File: src/rtl/fifo_frame_packer_pkg.sv
// Shared types and constants for the frame packer: FSM states, bus widths, header encoding.
// Latency: n/a (declarations only).
// Backpressure: n/a.
package fifo_frame_packer_pkg;

    localparam int WORD_W = 32;
    localparam int BYTE_W = 8;
    localparam int LEN_W  = 4;

    typedef enum logic [2:0] {
        IDLE = 3'd0,
        HDR  = 3'd1,
        PAY  = 3'd2,
        LOAD = 3'd3,
        TRL  = 3'd4
    } state_t;

    // Header byte is the payload size in bytes: (len + 1) * 4, range 4..64.
    function automatic logic [BYTE_W-1:0] hdr_byte(input logic [LEN_W-1:0] len);
        logic [BYTE_W-1:0] words;
        words = {{(BYTE_W-LEN_W){1'b0}}, len} + 8'd1;
        return {words[BYTE_W-3:0], 2'b00};
    endfunction

endpackage

File: src/rtl/fifo_frame_packer.sv
// Serialises 32-bit upstream words into a byte stream for an async FIFO: header, payload LSB-first, optional XOR trailer.
// Latency: header byte offered the cycle after the SOP word is accepted; payload words stream with no bubble when available.
// Backpressure: fifo_full freezes all state and fifo_data; upstream is only ready in IDLE, LOAD, or when the last byte of a word drains.
//
// Ports:
//   wclk, wrst         clock and async active-low reset
//   s_valid/s_ready    upstream word handshake; s_data word, s_sop first word, s_len word count minus 1
//   fifo_full          FIFO write-side full flag (combinational)
//   fifo_w_en/_data    FIFO write strobe and byte
//   busy               FSM not idle
//   frame_done         one-cycle pulse after the final byte of a frame is written
//   protocol_err       one-cycle pulse on a framing violation
module fifo_frame_packer
    import fifo_frame_packer_pkg::*;
#(
    parameter bit TRAILER_EN = 1'b1
) (
    input  logic              wclk,
    input  logic              wrst,
    input  logic              s_valid,
    output logic              s_ready,
    input  logic [WORD_W-1:0] s_data,
    input  logic              s_sop,
    input  logic [LEN_W-1:0]  s_len,
    input  logic              fifo_full,
    output logic              fifo_w_en,
    output logic [BYTE_W-1:0] fifo_data,
    output logic              busy,
    output logic              frame_done,
    output logic              protocol_err
);

    state_t            state_q, state_d;
    logic [WORD_W-1:0] word_q, word_d;
    logic [LEN_W-1:0]  len_q, len_d;
    logic [LEN_W-1:0]  words_left_q, words_left_d;
    logic [1:0]        byte_idx_q, byte_idx_d;
    logic [BYTE_W-1:0] chk_q, chk_d;
    logic              frame_done_d;
    logic              protocol_err_d;
    logic [BYTE_W-1:0] pay_byte;

    assign pay_byte  = word_q[{byte_idx_q, 3'b000} +: BYTE_W];
    assign fifo_w_en = ((state_q == HDR) || (state_q == PAY) || (state_q == TRL)) && !fifo_full;
    assign busy      = (state_q != IDLE);

    always_comb begin
        state_d        = state_q;
        word_d         = word_q;
        len_d          = len_q;
        words_left_d   = words_left_q;
        byte_idx_d     = byte_idx_q;
        chk_d          = chk_q;
        frame_done_d   = 1'b0;
        protocol_err_d = 1'b0;
        s_ready        = 1'b0;
        fifo_data      = '0;

        case (state_q)
            IDLE: begin
                s_ready = 1'b1;
                if (s_valid) begin
                    if (s_sop) begin
                        word_d       = s_data;
                        words_left_d = s_len;
                        len_d        = s_len;
                        byte_idx_d   = 2'd0;
                        chk_d        = '0;
                        state_d      = HDR;
                    end else begin
                        protocol_err_d = 1'b1;
                    end
                end
            end
            HDR: begin
                fifo_data = hdr_byte(len_q);
                if (fifo_w_en) state_d = PAY;
            end
            PAY: begin
                fifo_data = pay_byte;
                if (fifo_w_en) begin
                    chk_d      = chk_q ^ pay_byte;
                    byte_idx_d = byte_idx_q + 2'd1;
                    if (byte_idx_q == 2'd3) begin
                        if (words_left_q == '0) begin
                            if (TRAILER_EN) begin
                                state_d = TRL;
                            end else begin
                                state_d      = IDLE;
                                frame_done_d = 1'b1;
                            end
                        end else begin
                            // Ready only while the last byte drains, so the next
                            // word can follow without an idle cycle.
                            s_ready = 1'b1;
                            if (s_valid) begin
                                word_d       = s_data;
                                words_left_d = words_left_q - 4'd1;
                                byte_idx_d   = 2'd0;
                            end else begin
                                state_d = LOAD;
                            end
                        end
                    end
                end
            end
            LOAD: begin
                s_ready = 1'b1;
                if (s_valid) begin
                    // A stray SOP mid-frame is flagged but still consumed as payload.
                    protocol_err_d = s_sop;
                    word_d         = s_data;
                    words_left_d   = words_left_q - 4'd1;
                    byte_idx_d     = 2'd0;
                    state_d        = PAY;
                end
            end
            TRL: begin
                fifo_data = chk_q;
                if (fifo_w_en) begin
                    state_d      = IDLE;
                    frame_done_d = 1'b1;
                end
            end
            default: state_d = IDLE;
        endcase
    end

    always_ff @(posedge wclk or negedge wrst) begin
        if (!wrst) begin
            state_q      <= IDLE;
            word_q       <= '0;
            len_q        <= '0;
            words_left_q <= '0;
            byte_idx_q   <= '0;
            chk_q        <= '0;
            frame_done   <= 1'b0;
            protocol_err <= 1'b0;
        end else begin
            state_q      <= state_d;
            word_q       <= word_d;
            len_q        <= len_d;
            words_left_q <= words_left_d;
            byte_idx_q   <= byte_idx_d;
            chk_q        <= chk_d;
            frame_done   <= frame_done_d;
            protocol_err <= protocol_err_d;
        end
    end

endmodule

File: config.mk
export PLATFORM = ihp-sg13g2
export DESIGN_NAME = fifo_frame_packer
export DESIGN_NICKNAME = d
export VERILOG_FILES = /design/src/rtl/fifo_frame_packer_pkg.sv /design/src/rtl/fifo_frame_packer.sv
export SDC_FILE = /design/constraint.sdc
export NUM_CORES = 1
export LEC_CHECK = 0
export BUFFER_PORTS_ARGS = -buffer_cell sg13g2_buf_4
export CAP_MARGIN = 20
export CORE_MARGIN = 22
export CORE_UTILIZATION = 51
export CTS_CLUSTER_SIZE = 6
export DETAILED_ROUTE_END_ITERATION = 10
export PLACE_DENSITY_LB_ADDON = 0.15
export SLEW_MARGIN = 20
export SYNTH_ARGS = -nofsm -noshare
export SYNTH_HDL_FRONTEND = slang
export SYNTH_SLANG_ARGS = --single-unit
File: constraint.sdc
create_clock -name wclk -period 1.1 [get_ports wclk]
set_input_delay 0.22 -clock wclk [delete_from_list [all_inputs] [get_ports wclk]]
set_output_delay 0.22 -clock wclk [all_outputs]
set_load 0.05 [all_outputs]
Yosys cells after proc, flatten, opt, wreduce, memory -nomap -nowiden
Index checks and enable logic that the tools add are counted.

word-level totals
  bits in registers = 55

operators by class
  add/sub/neg operators = 3
  eq/ne operators = 14
  shifts and indexed selects = 1
  mux-type cells = 47
  bitwise logic cells = 1
  reduce and logical (&&, ||, !) cells = 15

operator list
  kind                                            number
  2-to-1 mux 32 bit                               6
  one-hot mux 32 bit (3 select lines)             1
  variable part select 32 x 6 -> 8 bit            1
  2-to-1 mux 3 bit                                9
  2-to-1 mux 4 bit                                6
  2-to-1 mux 8 bit                                3
  one-hot mux 8 bit (3 select lines)              1
  one-hot mux 8 bit (2 select lines)              1
  one-hot mux 3 bit (5 select lines)              1
  2-to-1 mux 2 bit                                7
  inequality test 2 bit (second input constant)   7
  one-hot mux 4 bit (3 select lines)              1
  2-to-1 mux 1 bit                                8
  AND reduction 8 bit                             1
  XOR 8 bit                                       1
  == test 3 x 2 -> 1 bit (second input constant)  2
  one-hot mux 2 bit (3 select lines)              1
  AND reduction 6 bit                             1
  nonzero test 3 bit                              2
  adder 4 x 1 -> 5 bit (second input constant)    1
  AND reduction 5 bit                             1
  zero test 4 bit                                 1
  one-hot mux 1 bit (2 select lines)              2
  AND reduction 4 bit                             1
  other kinds (14)                                15

Depth between registers and ports, before layout
Gate-level depths: netlist of run 1.

  depth in word-level cells = 6
  gate-level depth with buffers = 7
  gate-level depth less buffers = 4

Worst setup path before layout of run 1
No wires, ideal clock.

  kind = reg2out
  start point = register state_q[1]
  end point = output fifo_data[3]
  arrival time = 1.133 ns
  path slack = -0.253 ns
  cell stages (with the launch flop) = 6
  buffers on the path = 2
  path through = dfrbpq_1 buf_8 buf_2 nor2b_1 a22oi_1 o21ai_1

between the ends
  longest elaborated chain between the ends = 2

RTL lines
  element                                 RTL line                  text
  from (decl)                             fifo_frame_packer.sv:33   state_t state_q, state_d;
  from (signal assigned)                  fifo_frame_packer.sv:140  state_q <= state_d;
  == test 3 bit (tied with other cells)   fifo_frame_packer.sv:59   case (state_q)
  one-hot mux 8 bit (3 select lines) (*)  fifo_frame_packer.sv:59
  to (decl)                               fifo_frame_packer.sv:27   output logic [BYTE_W-1:0] fifo_data,

Every way passes the cells marked *; elsewhere a longest branch is shown, timed or not.

Final worst setup path of run 1
  start point = register byte_idx_q[0]
  end point = output fifo_data[5]

between the ends
  longest elaborated chain between the ends = 2

RTL lines
  element                               RTL line                  text
  from (decl)                           fifo_frame_packer.sv:37   logic [1:0] byte_idx_q, byte_idx_d;
  from (signal assigned)                fifo_frame_packer.sv:144  byte_idx_q <= byte_idx_d;
  variable part select 32 x 6 -> 8 bit  fifo_frame_packer.sv:43   assign pay_byte = word_q[{byte_idx_q, 3'b000} +: BYTE_W];
  one-hot mux 8 bit (3 select lines)    fifo_frame_packer.sv:59

Every way passes these cells.

==> results of run 1 <==
[state kept, by name, summed over array words and instances, names as in the netlist]
| signal | flops |
|---|---|
| byte_idx_q | 2 |
| chk_q | 8 |
| frame_done | 1 |
| len_q | 4 |
| protocol_err | 1 |
| state_q | 3 |
| word_q | 32 |
| words_left_q | 4 |
[how the worst max path moves through the flow]
stage,startpoint,end,cells past startpoint
3_3_place_gp,state_q[0],len_q[1],5
5_1_grt,byte_idx_q[0],fifo_data[2],5
6_report,byte_idx_q[0],fifo_data[5],6
2_1_floorplan,state_q[1],fifo_data[3],5
4_1_cts,byte_idx_q[0],fifo_data[2],5
3_5_place_dp,state_q[1],len_q[2],5
[power breakdown]
part           switching [mW]  internal, mW
combinational            1.97          2.38
clock                   0.434         0.366
sequential              0.387          3.97
total                    2.79          6.71
[layout make-up]
type,instances,area (µm²),share of cell area
clock buffer,15,174,0.0243
multi-input combinational,183,2390,0.333
timing repair buffer,147,1810,0.252
sequential,55,2710,0.377
clock inverter,1,5.44,0.000759
inverter,17,94.3,0.0132
[logic make-up (layout without fill, tap and decap cells)]
logic type / after synthesis / count (layout) / synth area share
mux: 44 / 44 / 0.178
buf+inv: 33 / 180 / 0.0700
xor+xnor: 2 / 2 / 0.00538
flops: 55 / 55 / 0.500
simple gates: 74 / 74 / 0.131
compound gates: 63 / 63 / 0.117
[stage by stage]
stage / total power, mW / std cells / cell area (µm²) / hold WS (ps) / util
floorplan: 6.93 / 271 / 5470 / 276 / -
global placement: 8.05 / 373 / 6540 / 302 / 0.624
detailed placement: 8.15 / 373 / 6540 / 302 / 0.624
CTS: 9.24 / 401 / 6940 / 121 / 0.662
global route: 9.94 / 418 / 7170 / 109 / 0.684
finish: 9.50 / 418 / 7170 / 134 / 0.684
[worst max-delay path: cells and delay by family, from the launching register on]
family / cells / cell delay [ps]
buffers and inverters: 3 / 310
AO/OA/AOI/OAI: 2 / 200
flip-flops: 1 / 210
multiplexers: 1 / 220
[repair_timing]
action | 4_1_cts | 5_1_grt
gates resized for setup | 24 | 17
gates cloned | 0 | 0
setup endpoints to repair | 54 | 63
pin swaps | 9 | 11
hold endpoints to repair | 0 | 0
setup buffers | 13 | 17
hold buffers | 0 | 0
[cell usage in the layout, fill, tap and decap left out, types with 2 or more instances in the layout]
cell type and instances:
sg13g2_dfrbpq_2 6, sg13g2_buf_1 71, sg13g2_a21oi_2 5, sg13g2_nand3_1 4
sg13g2_nor2_2 6, sg13g2_mux4_1 8, sg13g2_o21ai_1 24, sg13g2_dfrbpq_1 49
sg13g2_inv_1 17, sg13g2_a22oi_1 21, sg13g2_buf_4 60, sg13g2_mux2_1 36
sg13g2_buf_2 11, sg13g2_nor2_1 7, sg13g2_nor3_1 2, sg13g2_nand3b_1 10
sg13g2_nand2_1 12, sg13g2_and2_1 8, sg13g2_a21o_1 2, sg13g2_nor3_2 2
sg13g2_a21oi_1 9, sg13g2_buf_8 19, sg13g2_or4_1 5, sg13g2_nor2b_2 4
sg13g2_nor4_1 2, sg13g2_nand2b_1 8
[metal layers]
layer   global-route usage  vias up  wire (µm)
Metal1                   -     1318          -
Metal2               0.189     1178       6200
Metal3               0.110      101       4840
Metal4                   0        0        583
Metal5                   0        -          0
==> reports/summary.log, run 1 <==
INFO  grt            gr-total-overflow=0
INFO  outcome        outcome=finished with violations
INFO  critical_path  timing.reg2reg.setup_slack=-150ps
INFO  critical_path  worst_path_max_delay_cell=sg13g2_mux4_1
INFO  grt            gr-usage-all-layers=0.0724
INFO  critical_path  r2r-end=word_q[12]
INFO  synth          synth.ff_latch_count=55
INFO  placed_design  gp_routability_congestion=0.512
INFO  synth          avgSynthCellArea=19.9µm²
INFO  timing         finalSetupViolCount=57
INFO  routing        vias_per_cell=6.21
INFO  timing         final_min_period_over_clock_period=1.26
INFO  routing        drt.antenna.violating_nets=0
INFO  placed_design  io_port_bufs=53
INFO  critical_path  timing.critical_path.from_type=register
INFO  power_and_ir_drop power.density_cell_area=1320mW/mm²
INFO  min_path       timing.hold.worst.start=fifo_full
INFO  routing        drt-initial-drc-count=148
INFO  timing         skew=12.9ps
INFO  timing         timing.setup.tns=-8310ps
INFO  power_and_ir_drop max-vdd-ir-drop=0.0127V
INFO  routing        drt_pre_antenna_iters=4
INFO  synth          netlist_top_cells_area=sg13g2_dfrbpq_1, sg13g2_mux2_1, sg13g2_mux4_1
INFO  die            standard_cell_rows=27
INFO  die            ioPinCount=54
INFO  synth          postSynthNetCount=312
INFO  cells_and_area ant_diodes=0
INFO  placed_design  dp_hpwl=8660µm
INFO  timing         slew_worst_pin=231ps
INFO  synth          syn_inst=271
INFO  timing         grt_setup_unrepaired=yes
INFO  critical_path  critical-path-max-stage-delay=220ps
INFO  timing         maxClockFrequency=719MHz
INFO  critical_path  critical-path-top-cell-by-count=sg13g2_buf_4
INFO  timing         drv_fanout=0
INFO  die            die_area=0.0216mm²
INFO  grt            first_pass_grt_wire_length=17,300µm
INFO  routing        dr_total_vias=2,597
INFO  clock_tree     cts_buffer_count=9
INFO  synth          synth_top_area_cell=sg13g2_dfrbpq_1
INFO  synth          yosysTopAreaCellShare=0.500
INFO  timing         timing.final.max_slew_violations=0
INFO  grt            grt_start_max_net_pins=9
INFO  routing        drt-total-wl=11,600µm
INFO  critical_path  cp_cell_sequence=buf_16, buf_4, mux4_1, a22oi_1, o21ai_1, buf_4
INFO  clock_tree     clkLatencyLatePin=240ps
INFO  clock_tree     clk_path_buf_depth=2
INFO  power_and_ir_drop leakage=266nW
INFO  timing         max_slew_margin=0.908
INFO  clock_tree     clockRootBuffer=sg13g2_buf_4
INFO  min_path       worstHoldPathType=in2reg
INFO  routing        routed_wire_length_per_instance=27.8µm
INFO  min_path       holdPathStages=2
INFO  synth          synth_sequential_area_ratio=0.500
INFO  synth          synth_area=0.00539mm²
INFO  critical_path  critical_path_peak_fanout=8
INFO  die            die_width=147µm
INFO  critical_path  cp.arrival=1170ps
INFO  critical_path  reg2reg_from=byte_idx_q[0]
INFO  clock_tree     clock_slew_seen_by_the_registers_of_the_worst_setup_and_hold_paths=50ps
INFO  cells_and_area layout-drive-gt1-share=0.280
INFO  timing         hold_viol=0
INFO  outcome        violations=setup timing
INFO  routing        remaining_drc_errors=0
INFO  placed_design  place_ws=-85.1ps
INFO  die            die_height=147µm
INFO  cells_and_area nFillCells=492
INFO  flow_run       max-cap-violations=0
INFO  critical_path  worst-r2r-cell-count=9
INFO  synth          yosys_most_used_dff=sg13g2_dfrbpq_1
INFO  timing         final.min_clock_period=1390ps
INFO  synth          yosys_warnings=1
INFO  die            fp.coreArea=0.0105mm²
INFO  min_path       min_to=frame_done
INFO  die            floorplan.initialDensity=0.515
INFO  cells_and_area syn2layout_area_growth=33.0%
INFO  synth          synth_top_cells_by_count=sg13g2_dfrbpq_1, sg13g2_mux2_1, sg13g2_o21ai_1, sg13g2_a22oi_1, sg13g2_inv_1
INFO  synth          synthMostInstantiatedCell=sg13g2_dfrbpq_1
INFO  timing         post-route-worst-setup-slack=-290ps
INFO  grt            first_global_vias=2,633
INFO  clock_tree     clkSinkCount=55
INFO  cells_and_area layout.nets=454
INFO  synth          synth_cell_type_count=30
INFO  grt            antenna_found_initial=0
INFO  critical_path  critical_path_class=reg2out
INFO  critical_path  endpoint_kind=primary output
INFO  die            nWellTaps=0
INFO  critical_path  worstPathRequired=880ps
INFO  clock_tree     htree_num_levels=3
INFO  clock_tree     tritoncts=done
No activity file was read; power rests on OpenSTA's default activity.
==> run 2: changes to the inputs <==
Settings changed: PLACE_DENSITY set to 0.78, PLACE_DENSITY_LB_ADDON 0.15 to not set, SETUP_SLACK_MARGIN set to 0.1.
==> reports/summary.log, run 2 (same netlist as run 1, synthesis figures left out) <==
INFO  timing         drv_fanout=0 [unchanged]
INFO  clock_tree     clk_path_buf_depth=2 [unchanged]
INFO  clock_tree     clock_slew_seen_by_the_registers_of_the_worst_setup_and_hold_paths=50ps [about the same]
INFO  cells_and_area layout-drive-gt1-share=0.303 [+0.0234]
INFO  routing        drt-initial-drc-count=142 [-4.1%]
INFO  outcome        outcome=finished with violations
INFO  die            die_width=147µm [unchanged]
INFO  clock_tree     clkSinkCount=55 [unchanged]
INFO  die            nWellTaps=0 [unchanged]
INFO  timing         slew_worst_pin=224ps [-6.39 ps]
INFO  critical_path  critical_path_class=reg2out
INFO  grt            first_pass_grt_wire_length=18,000µm [+3.8%]
INFO  critical_path  critical_path_peak_fanout=7 [-1]
INFO  placed_design  dp_hpwl=8700µm [+0.52%]
INFO  routing        remaining_drc_errors=0 [unchanged]
INFO  clock_tree     clkLatencyLatePin=230ps [about the same]
INFO  timing         timing.final.max_slew_violations=0 [unchanged]
INFO  cells_and_area ant_diodes=0 [unchanged]
INFO  routing        routed_wire_length_per_instance=27.9µm [+0.46%]
INFO  cells_and_area layout.cells.most_common=sg13g2_buf_1
INFO  placed_design  gp_routability_congestion=0.525 [+2.6%]
INFO  power_and_ir_drop power.density_cell_area=1300mW/mm² [-1.8%]
INFO  power_and_ir_drop leakage=262nW [-1.4%]
INFO  cells_and_area largest_register_ff_count=32 [unchanged]
INFO  clock_tree     cts_buffer_count=9 [unchanged]
INFO  cells_and_area largest_register=word_q
INFO  timing         finalSetupViolCount=57 [unchanged]
INFO  timing         post-route-worst-setup-slack=-295ps [-4.84 ps]
INFO  clock_tree     htree_num_levels=3 [unchanged]
INFO  die            ioPinCount=54 [unchanged]
INFO  routing        drt-total-wl=11,800µm [+1.4%]
INFO  grt            antenna_found_initial=0 [unchanged]
INFO  clock_tree     cts_hold_repair.buffers=0 [unchanged]
INFO  critical_path  cp_cell_sequence=buf_16, buf_1, mux4_1, a22oi_1, nor2_2, buf_8
INFO  routing        drt_pre_antenna_iters=4 [unchanged]
INFO  critical_path  endpoint_kind=primary output
INFO  cells_and_area final_core_util=0.707 [+0.0225]
INFO  cells_and_area layout.nets=459 [+1.1%]
INFO  routing        dr_total_vias=2,622 [+0.96%]
INFO  critical_path  critical-path-max-stage-delay=250ps [+30 ps]
INFO  placed_design  placed_cell_area=0.00657mm² [+0.47%]
INFO  timing         whs=171ps [+37.5 ps]
INFO  critical_path  worst_path_max_delay_cell=sg13g2_mux4_1
INFO  routing        drt.antenna.violating_nets=0 [unchanged]
INFO  critical_path  timing.critical_path.from_type=register
INFO  flow_run       max-cap-violations=0 [unchanged]
INFO  timing         final.min_clock_period=1400ps [+4.84 ps]
INFO  outcome        violations=setup timing
INFO  timing         grt_setup_unrepaired=yes
INFO  die            die_area=0.0216mm² [unchanged]
INFO  critical_path  worstPathRequired=880ps [about the same]
INFO  critical_path  cp_top_family=buffers and inverters
INFO  routing        vias_per_cell=6.21 [about the same]
INFO  timing         final_min_period_over_clock_period=1.27 [+0.00440]
INFO  timing         skew=3.15ps [-9.75 ps]
INFO  critical_path  worstPathBufferInverterCount=3 [unchanged]
INFO  cells_and_area syn2layout_area_growth=37.4%
INFO  timing         maxClockFrequency=717MHz [-0.35%]
INFO  clock_tree     clockRootBuffer=sg13g2_buf_4
INFO  grt            gr-usage-all-layers=0.0740 [+0.00164]
INFO  min_path       worstHoldPathType=in2reg
INFO  cells_and_area nFillCells=461 [-6.3%]
INFO  cells_and_area final_design_area_no_fill=0.00741mm² [+3.3%]
INFO  critical_path  cp.arrival=1180ps [about the same]
INFO  placed_design  io_port_bufs=53 [unchanged]
INFO  cells_and_area mostFrequentLayoutCells=sg13g2_buf_1, sg13g2_buf_4, sg13g2_dfrbpq_1
INFO  clock_tree     tritoncts=done
INFO  timing         max_slew_margin=0.911 [+0.00255]
INFO  grt            gr-total-overflow=0 [unchanged]
INFO  timing         hold_viol=0 [unchanged]
INFO  die            floorplan.initialDensity=0.515 [unchanged]
INFO  die            die_height=147µm [unchanged]
INFO  grt            grt_start_max_net_pins=9 [unchanged]
INFO  cells_and_area largestRegisters=word_q: 32 flops, chk_q: 8 flops
INFO  die            standard_cell_rows=27 [unchanged]
INFO  grt            first_global_vias=2,687 [+2.1%]
INFO  power_and_ir_drop max-vdd-ir-drop=0.0192V [+51%]
INFO  die            fp.coreArea=0.0105mm² [unchanged]
==> run 2: cell count changes in the layout (fill, tap and decap cells not counted), sizes merged <==
cell,change
buf,+4
==> run 2: per-stage QoR <==
stage	total power, mW	std cells	setup WS [ps]	TNS, ps
after detailed placement	8.10	379	-36.9	-139
after floorplan	6.93	271	-117	-658
after global placement	8.00	379	-31.6	-54.0
final	9.63	422	-295	-3790
after global routing	10.0	422	-338	-6860
after CTS	9.43	416	-283	-2560
==> run 2: report_power, final <==
part	internal, mW	total, mW	switching (mW)
registers	3.97	4.36	0.390
clock network	0.356	0.781	0.425
logic	2.47	4.49	2.02
==> run 2: final timing paths <==
kind                               start      endpoint  slack [ps]  cells after the start
max reg2reg                   state_q[1]      chk_q[5]         -80                      9
max in group asynchronous           wrst    word_q[29]         590                      3
min                           s_data[28]    word_q[28]         170                      2
min in group asynchronous           wrst    word_q[10]         200                      1
max                        byte_idx_q[0]  fifo_data[0]        -300                      6
min reg2reg                   word_q[30]    word_q[30]         320                      1
==> run 2: final cells by class <==
class / instances / area (µm²) / share of cell area
sequential: 55 / 2710 / 0.365
multi-input combinational: 183 / 2410 / 0.325
timing repair buffer: 152 / 2030 / 0.274
clock buffer: 14 / 167 / 0.0225
inverter: 17 / 94.3 / 0.0127
clock inverter: 1 / 5.44 / 0.000735
==> run 2: repair_timing <==
| action | in CTS | in global routing |
|---|---|---|
| endpoints found under the setup margin | 59 | 61 |
| pin swaps | 22 | 22 |
| setup buffers | 22 | 6 |
| endpoints found under the hold margin | 0 | 0 |
| gates resized for setup | 50 | 12 |
==> run 2: per-layer routing <==
layer | track usage | vias to the layer above | routed length (µm) | part of all wire
Metal2 | 0.196 | 1231 | 6600 | 0.56
Metal4 | 0.000650 | 4 | 254 | 0.022
Metal5 | 0 | - | 8 | 0.00068
Metal3 | 0.110 | 47 | 4930 | 0.42
Metal1 | - | 1340 | - | -
==> run 3: changes to the inputs <==
Settings changed: ABC_AREA set to 1, PLACE_DENSITY 0.78 to 0.77.
==> reports/summary.log, run 3 <==
INFO  outcome        outcome=finished with violations
INFO  outcome        violations=setup timing
INFO  clock_tree     clkLatencyLatePin=250ps [+20 ps]
INFO  die            die_area=0.0219mm² [+1.4%]
INFO  cells_and_area layout.cells.most_common=sg13g2_buf_1
INFO  cells_and_area layout-drive-gt1-share=0.348 [+0.0446]
INFO  cells_and_area final-instance-count-excl-fill=572 [+36%]
INFO  synth          synth_top_cells_by_count=sg13g2_nand2_1, sg13g2_dfrbpq_1, sg13g2_inv_1, sg13g2_o21ai_1, sg13g2_nand3_1
INFO  grt            grt_start_max_net_pins=9 [unchanged]
INFO  clock_tree     clk_path_buf_depth=2 [unchanged]
INFO  min_path       worstHoldPathType=in2reg
INFO  flow_run       max-cap-violations=0 [unchanged]
INFO  clock_tree     clkSinkCount=55 [unchanged]
INFO  power_and_ir_drop power.density_cell_area=1600mW/mm² [+23%]
INFO  placed_design  gp_routability_congestion=0.512 [-2.5%]
INFO  timing         drv_fanout=0 [unchanged]
INFO  grt            antenna_found_initial=0 [unchanged]
INFO  cells_and_area largest_register=word_q
INFO  grt            first_global_vias=3,227 [+20%]
INFO  cells_and_area mostFrequentLayoutCells=sg13g2_buf_1, sg13g2_nand2_1, sg13g2_buf_4
INFO  timing         maxClockFrequency=713MHz [-0.54%]
INFO  critical_path  timing.reg2reg.setup_slack=-280ps [-200 ps]
INFO  die            ioPinCount=54 [unchanged]
INFO  timing         skew=14.4ps [+11.3 ps]
INFO  routing        drt-initial-drc-count=203 [+43%]
INFO  critical_path  cp.arrival=1180ps [about the same]
INFO  placed_design  place_ws=-52.4ps [-15.5 ps]
INFO  cells_and_area ant_diodes=0 [unchanged]
INFO  routing        drt_pre_antenna_iters=4 [unchanged]
INFO  clock_tree     cts_buffer_count=9 [unchanged]
INFO  synth          syn_inst=388 [+43%]
INFO  clock_tree     htree_num_levels=3 [unchanged]
INFO  power_and_ir_drop leakage=231nW [-12%]
INFO  cells_and_area largestRegisters=word_q: 32 flops, chk_q: 8 flops
INFO  grt            gr-total-overflow=0 [unchanged]
INFO  clock_tree     clockRootBuffer=sg13g2_buf_4
INFO  timing         slew_worst_pin=206ps [-18.5 ps]
INFO  routing        vias_per_cell=5.58 [-10%]
INFO  synth          yosysTopAreaCellShare=0.490 [-0.00962]
INFO  timing         hold_viol=0 [unchanged]
INFO  routing        remaining_drc_errors=0 [unchanged]
INFO  synth          yosys_most_used_dff=sg13g2_dfrbpq_1
INFO  critical_path  endpoint_kind=primary output
INFO  critical_path  worstPathRequired=880ps [about the same]
INFO  die            standard_cell_rows=27 [unchanged]
INFO  clock_tree     tritoncts=done
INFO  routing        drt-total-wl=13,300µm [+13%]
INFO  routing        metal3_wirelength=5410µm [+9.7%]
INFO  placed_design  io_port_bufs=53 [unchanged]
INFO  grt            first_pass_grt_wire_length=19,700µm [+9.4%]
INFO  synth          avgSynthCellArea=14.2µm² [-29%]
INFO  placed_design  dp_hpwl=8710µm [about the same]
INFO  timing         final_min_period_over_clock_period=1.28 [+0.00688]
INFO  routing        routed_wire_length_per_instance=23.2µm [-17%]
INFO  timing         final.min_clock_period=1400ps [+7.57 ps]
INFO  routing        dr_total_vias=3,189 [+22%]
INFO  critical_path  timing.critical_path.from_type=register
INFO  synth          synth.ff_latch_count=55 [unchanged]
INFO  timing         finalSetupViolCount=60 [+5.3%]
INFO  timing         timing.setup.tns=-12,620ps [-8830 ps]
INFO  synth          postSynthNetCount=429 [+38%]
INFO  power_and_ir_drop max-vdd-ir-drop=0.0288V [+50%]
INFO  synth          synthMostInstantiatedCell=sg13g2_nand2_1
INFO  placed_design  placed_cell_area=0.00669mm² [+1.8%]
INFO  routing        wl_metal4=794µm [+210%]
INFO  cells_and_area layout.nets=608 [+32%]
INFO  cells_and_area largest_register_ff_count=32 [unchanged]
INFO  cells_and_area nFillCells=450 [-2.4%]
INFO  synth          synth_cell_type_count=24 [-20%]
INFO  synth          netlist_top_cells_area=sg13g2_dfrbpq_1, sg13g2_nand2_1, sg13g2_o21ai_1
INFO  critical_path  critical_path_peak_fanout=8 [+1]
INFO  critical_path  critical_path_class=reg2out
INFO  routing        drt.antenna.violating_nets=0 [unchanged]
INFO  cells_and_area final_design_area_no_fill=0.00808mm² [+9.0%]
INFO  synth          synth_sequential_area_ratio=0.490 [-0.00962]
INFO  synth          synth_area=0.00550mm² [+2.0%]
INFO  die            die_width=148µm [+0.68%]
INFO  synth          synth_top_area_cell=sg13g2_dfrbpq_1
INFO  die            fp.coreArea=0.0106mm² [+0.93%]
INFO  die            floorplan.initialDensity=0.520 [+0.00518]
INFO  timing         grt_setup_unrepaired=yes
INFO  clock_tree     clock_slew_seen_by_the_registers_of_the_worst_setup_and_hold_paths=60ps [about the same]
INFO  routing        wl_metal2=7060µm [+7.0%]
INFO  grt            gr-usage-all-layers=0.0792 [+0.00524]
INFO  clock_tree     cts_hold_repair.buffers=0 [unchanged]
INFO  die            die_height=148µm [+0.68%]
INFO  die            nWellTaps=0 [unchanged]
INFO  cells_and_area syn2layout_area_growth=46.8%
INFO  placed_design  place_inst=497 [+31%]
INFO  synth          yosys_warnings=1 [unchanged]
INFO  timing         post-route-worst-setup-slack=-303ps [-7.57 ps]
INFO  timing         max_slew_margin=0.918 [+0.00739]
INFO  timing         timing.final.max_slew_violations=0 [unchanged]
[run 3: changes by cell type in the layout (fill, tap and decap cells not counted), sizes merged, moves of 8 or more]
cell	delta
nand2b	+11
o21ai	+19
a21oi	+8
nand3b	-8
buf	+30
nor2	+11
inv	+36
a22oi	-19
nand3	+28
mux4	-8
mux2	-36
nand2	+92
[run 3: cell type report]
class,count,area (µm²),area share
clock buffers,15,174,0.0216
clock inverters,1,5.44,0.000674
inverters,53,336,0.0416
multi-input cells,267,2510,0.311
flip-flops and latches,55,2710,0.335
repair buffers,181,2340,0.290
[run 3: report_power, final]
group          internal [mW]  switching, mW
sequential              4.15          0.462
clock                  0.366          0.451
combinational           3.92           3.56
[run 3: cell families (layout without fill, tap and decap cells)]
group,after synthesis,count (layout),synth area share
and+or+nand+nor,200,200,0.300
AOI/OAI and AO/OA,67,67,0.111
buffers and inverters,66,250,0.0993
DFF,55,55,0.490
[run 3: critical path: stages, from the launching register on]
cell	delay (ps)
sg13g2_dfrbpq_2	240
sg13g2_inv_8	40
sg13g2_nand2_2	150
sg13g2_nor2b_2	90
sg13g2_a21oi_2	50
sg13g2_nand2_2	60
sg13g2_nand2_2	50
sg13g2_o21ai_1	70
sg13g2_buf_4	180
[run 3: worst paths after layout]
check	from	end	cells after the start
max in group asynchronous	wrst	len_q[2]	3
hold / removal	fifo_full	frame_done	2
hold reg to reg	word_q[4]	word_q[4]	2
setup reg to reg	words_left_q[0]	words_left_q[1]	16
min in group asynchronous	wrst	word_q[21]	2
setup / recovery	byte_idx_q[0]	fifo_data[1]	8
[run 3: what timing repair did]
item	4_1_cts	5_1_grt
setup buffers	42	17
pin swaps	28	23
resized for setup	86	45
endpoints found under the setup margin	60	64
[run 3: metal layers]
layer,GRT usage,up-vias,share of wire
Metal5,0,-,0.00015
Metal4,0.00107,2,0.060
Metal1,-,1636,-
Metal2,0.208,1403,0.53
Metal3,0.119,148,0.41
[run 3: stage by stage]
step	total power, mW	hold WS (ps)	util
6_report	12.9	132	0.763
3_3_place_gp	9.08	274	0.632
4_1_cts	11.9	123	0.729
2_1_floorplan	7.90	265	-
5_1_grt	13.6	108	0.763
3_5_place_dp	9.27	278	0.632
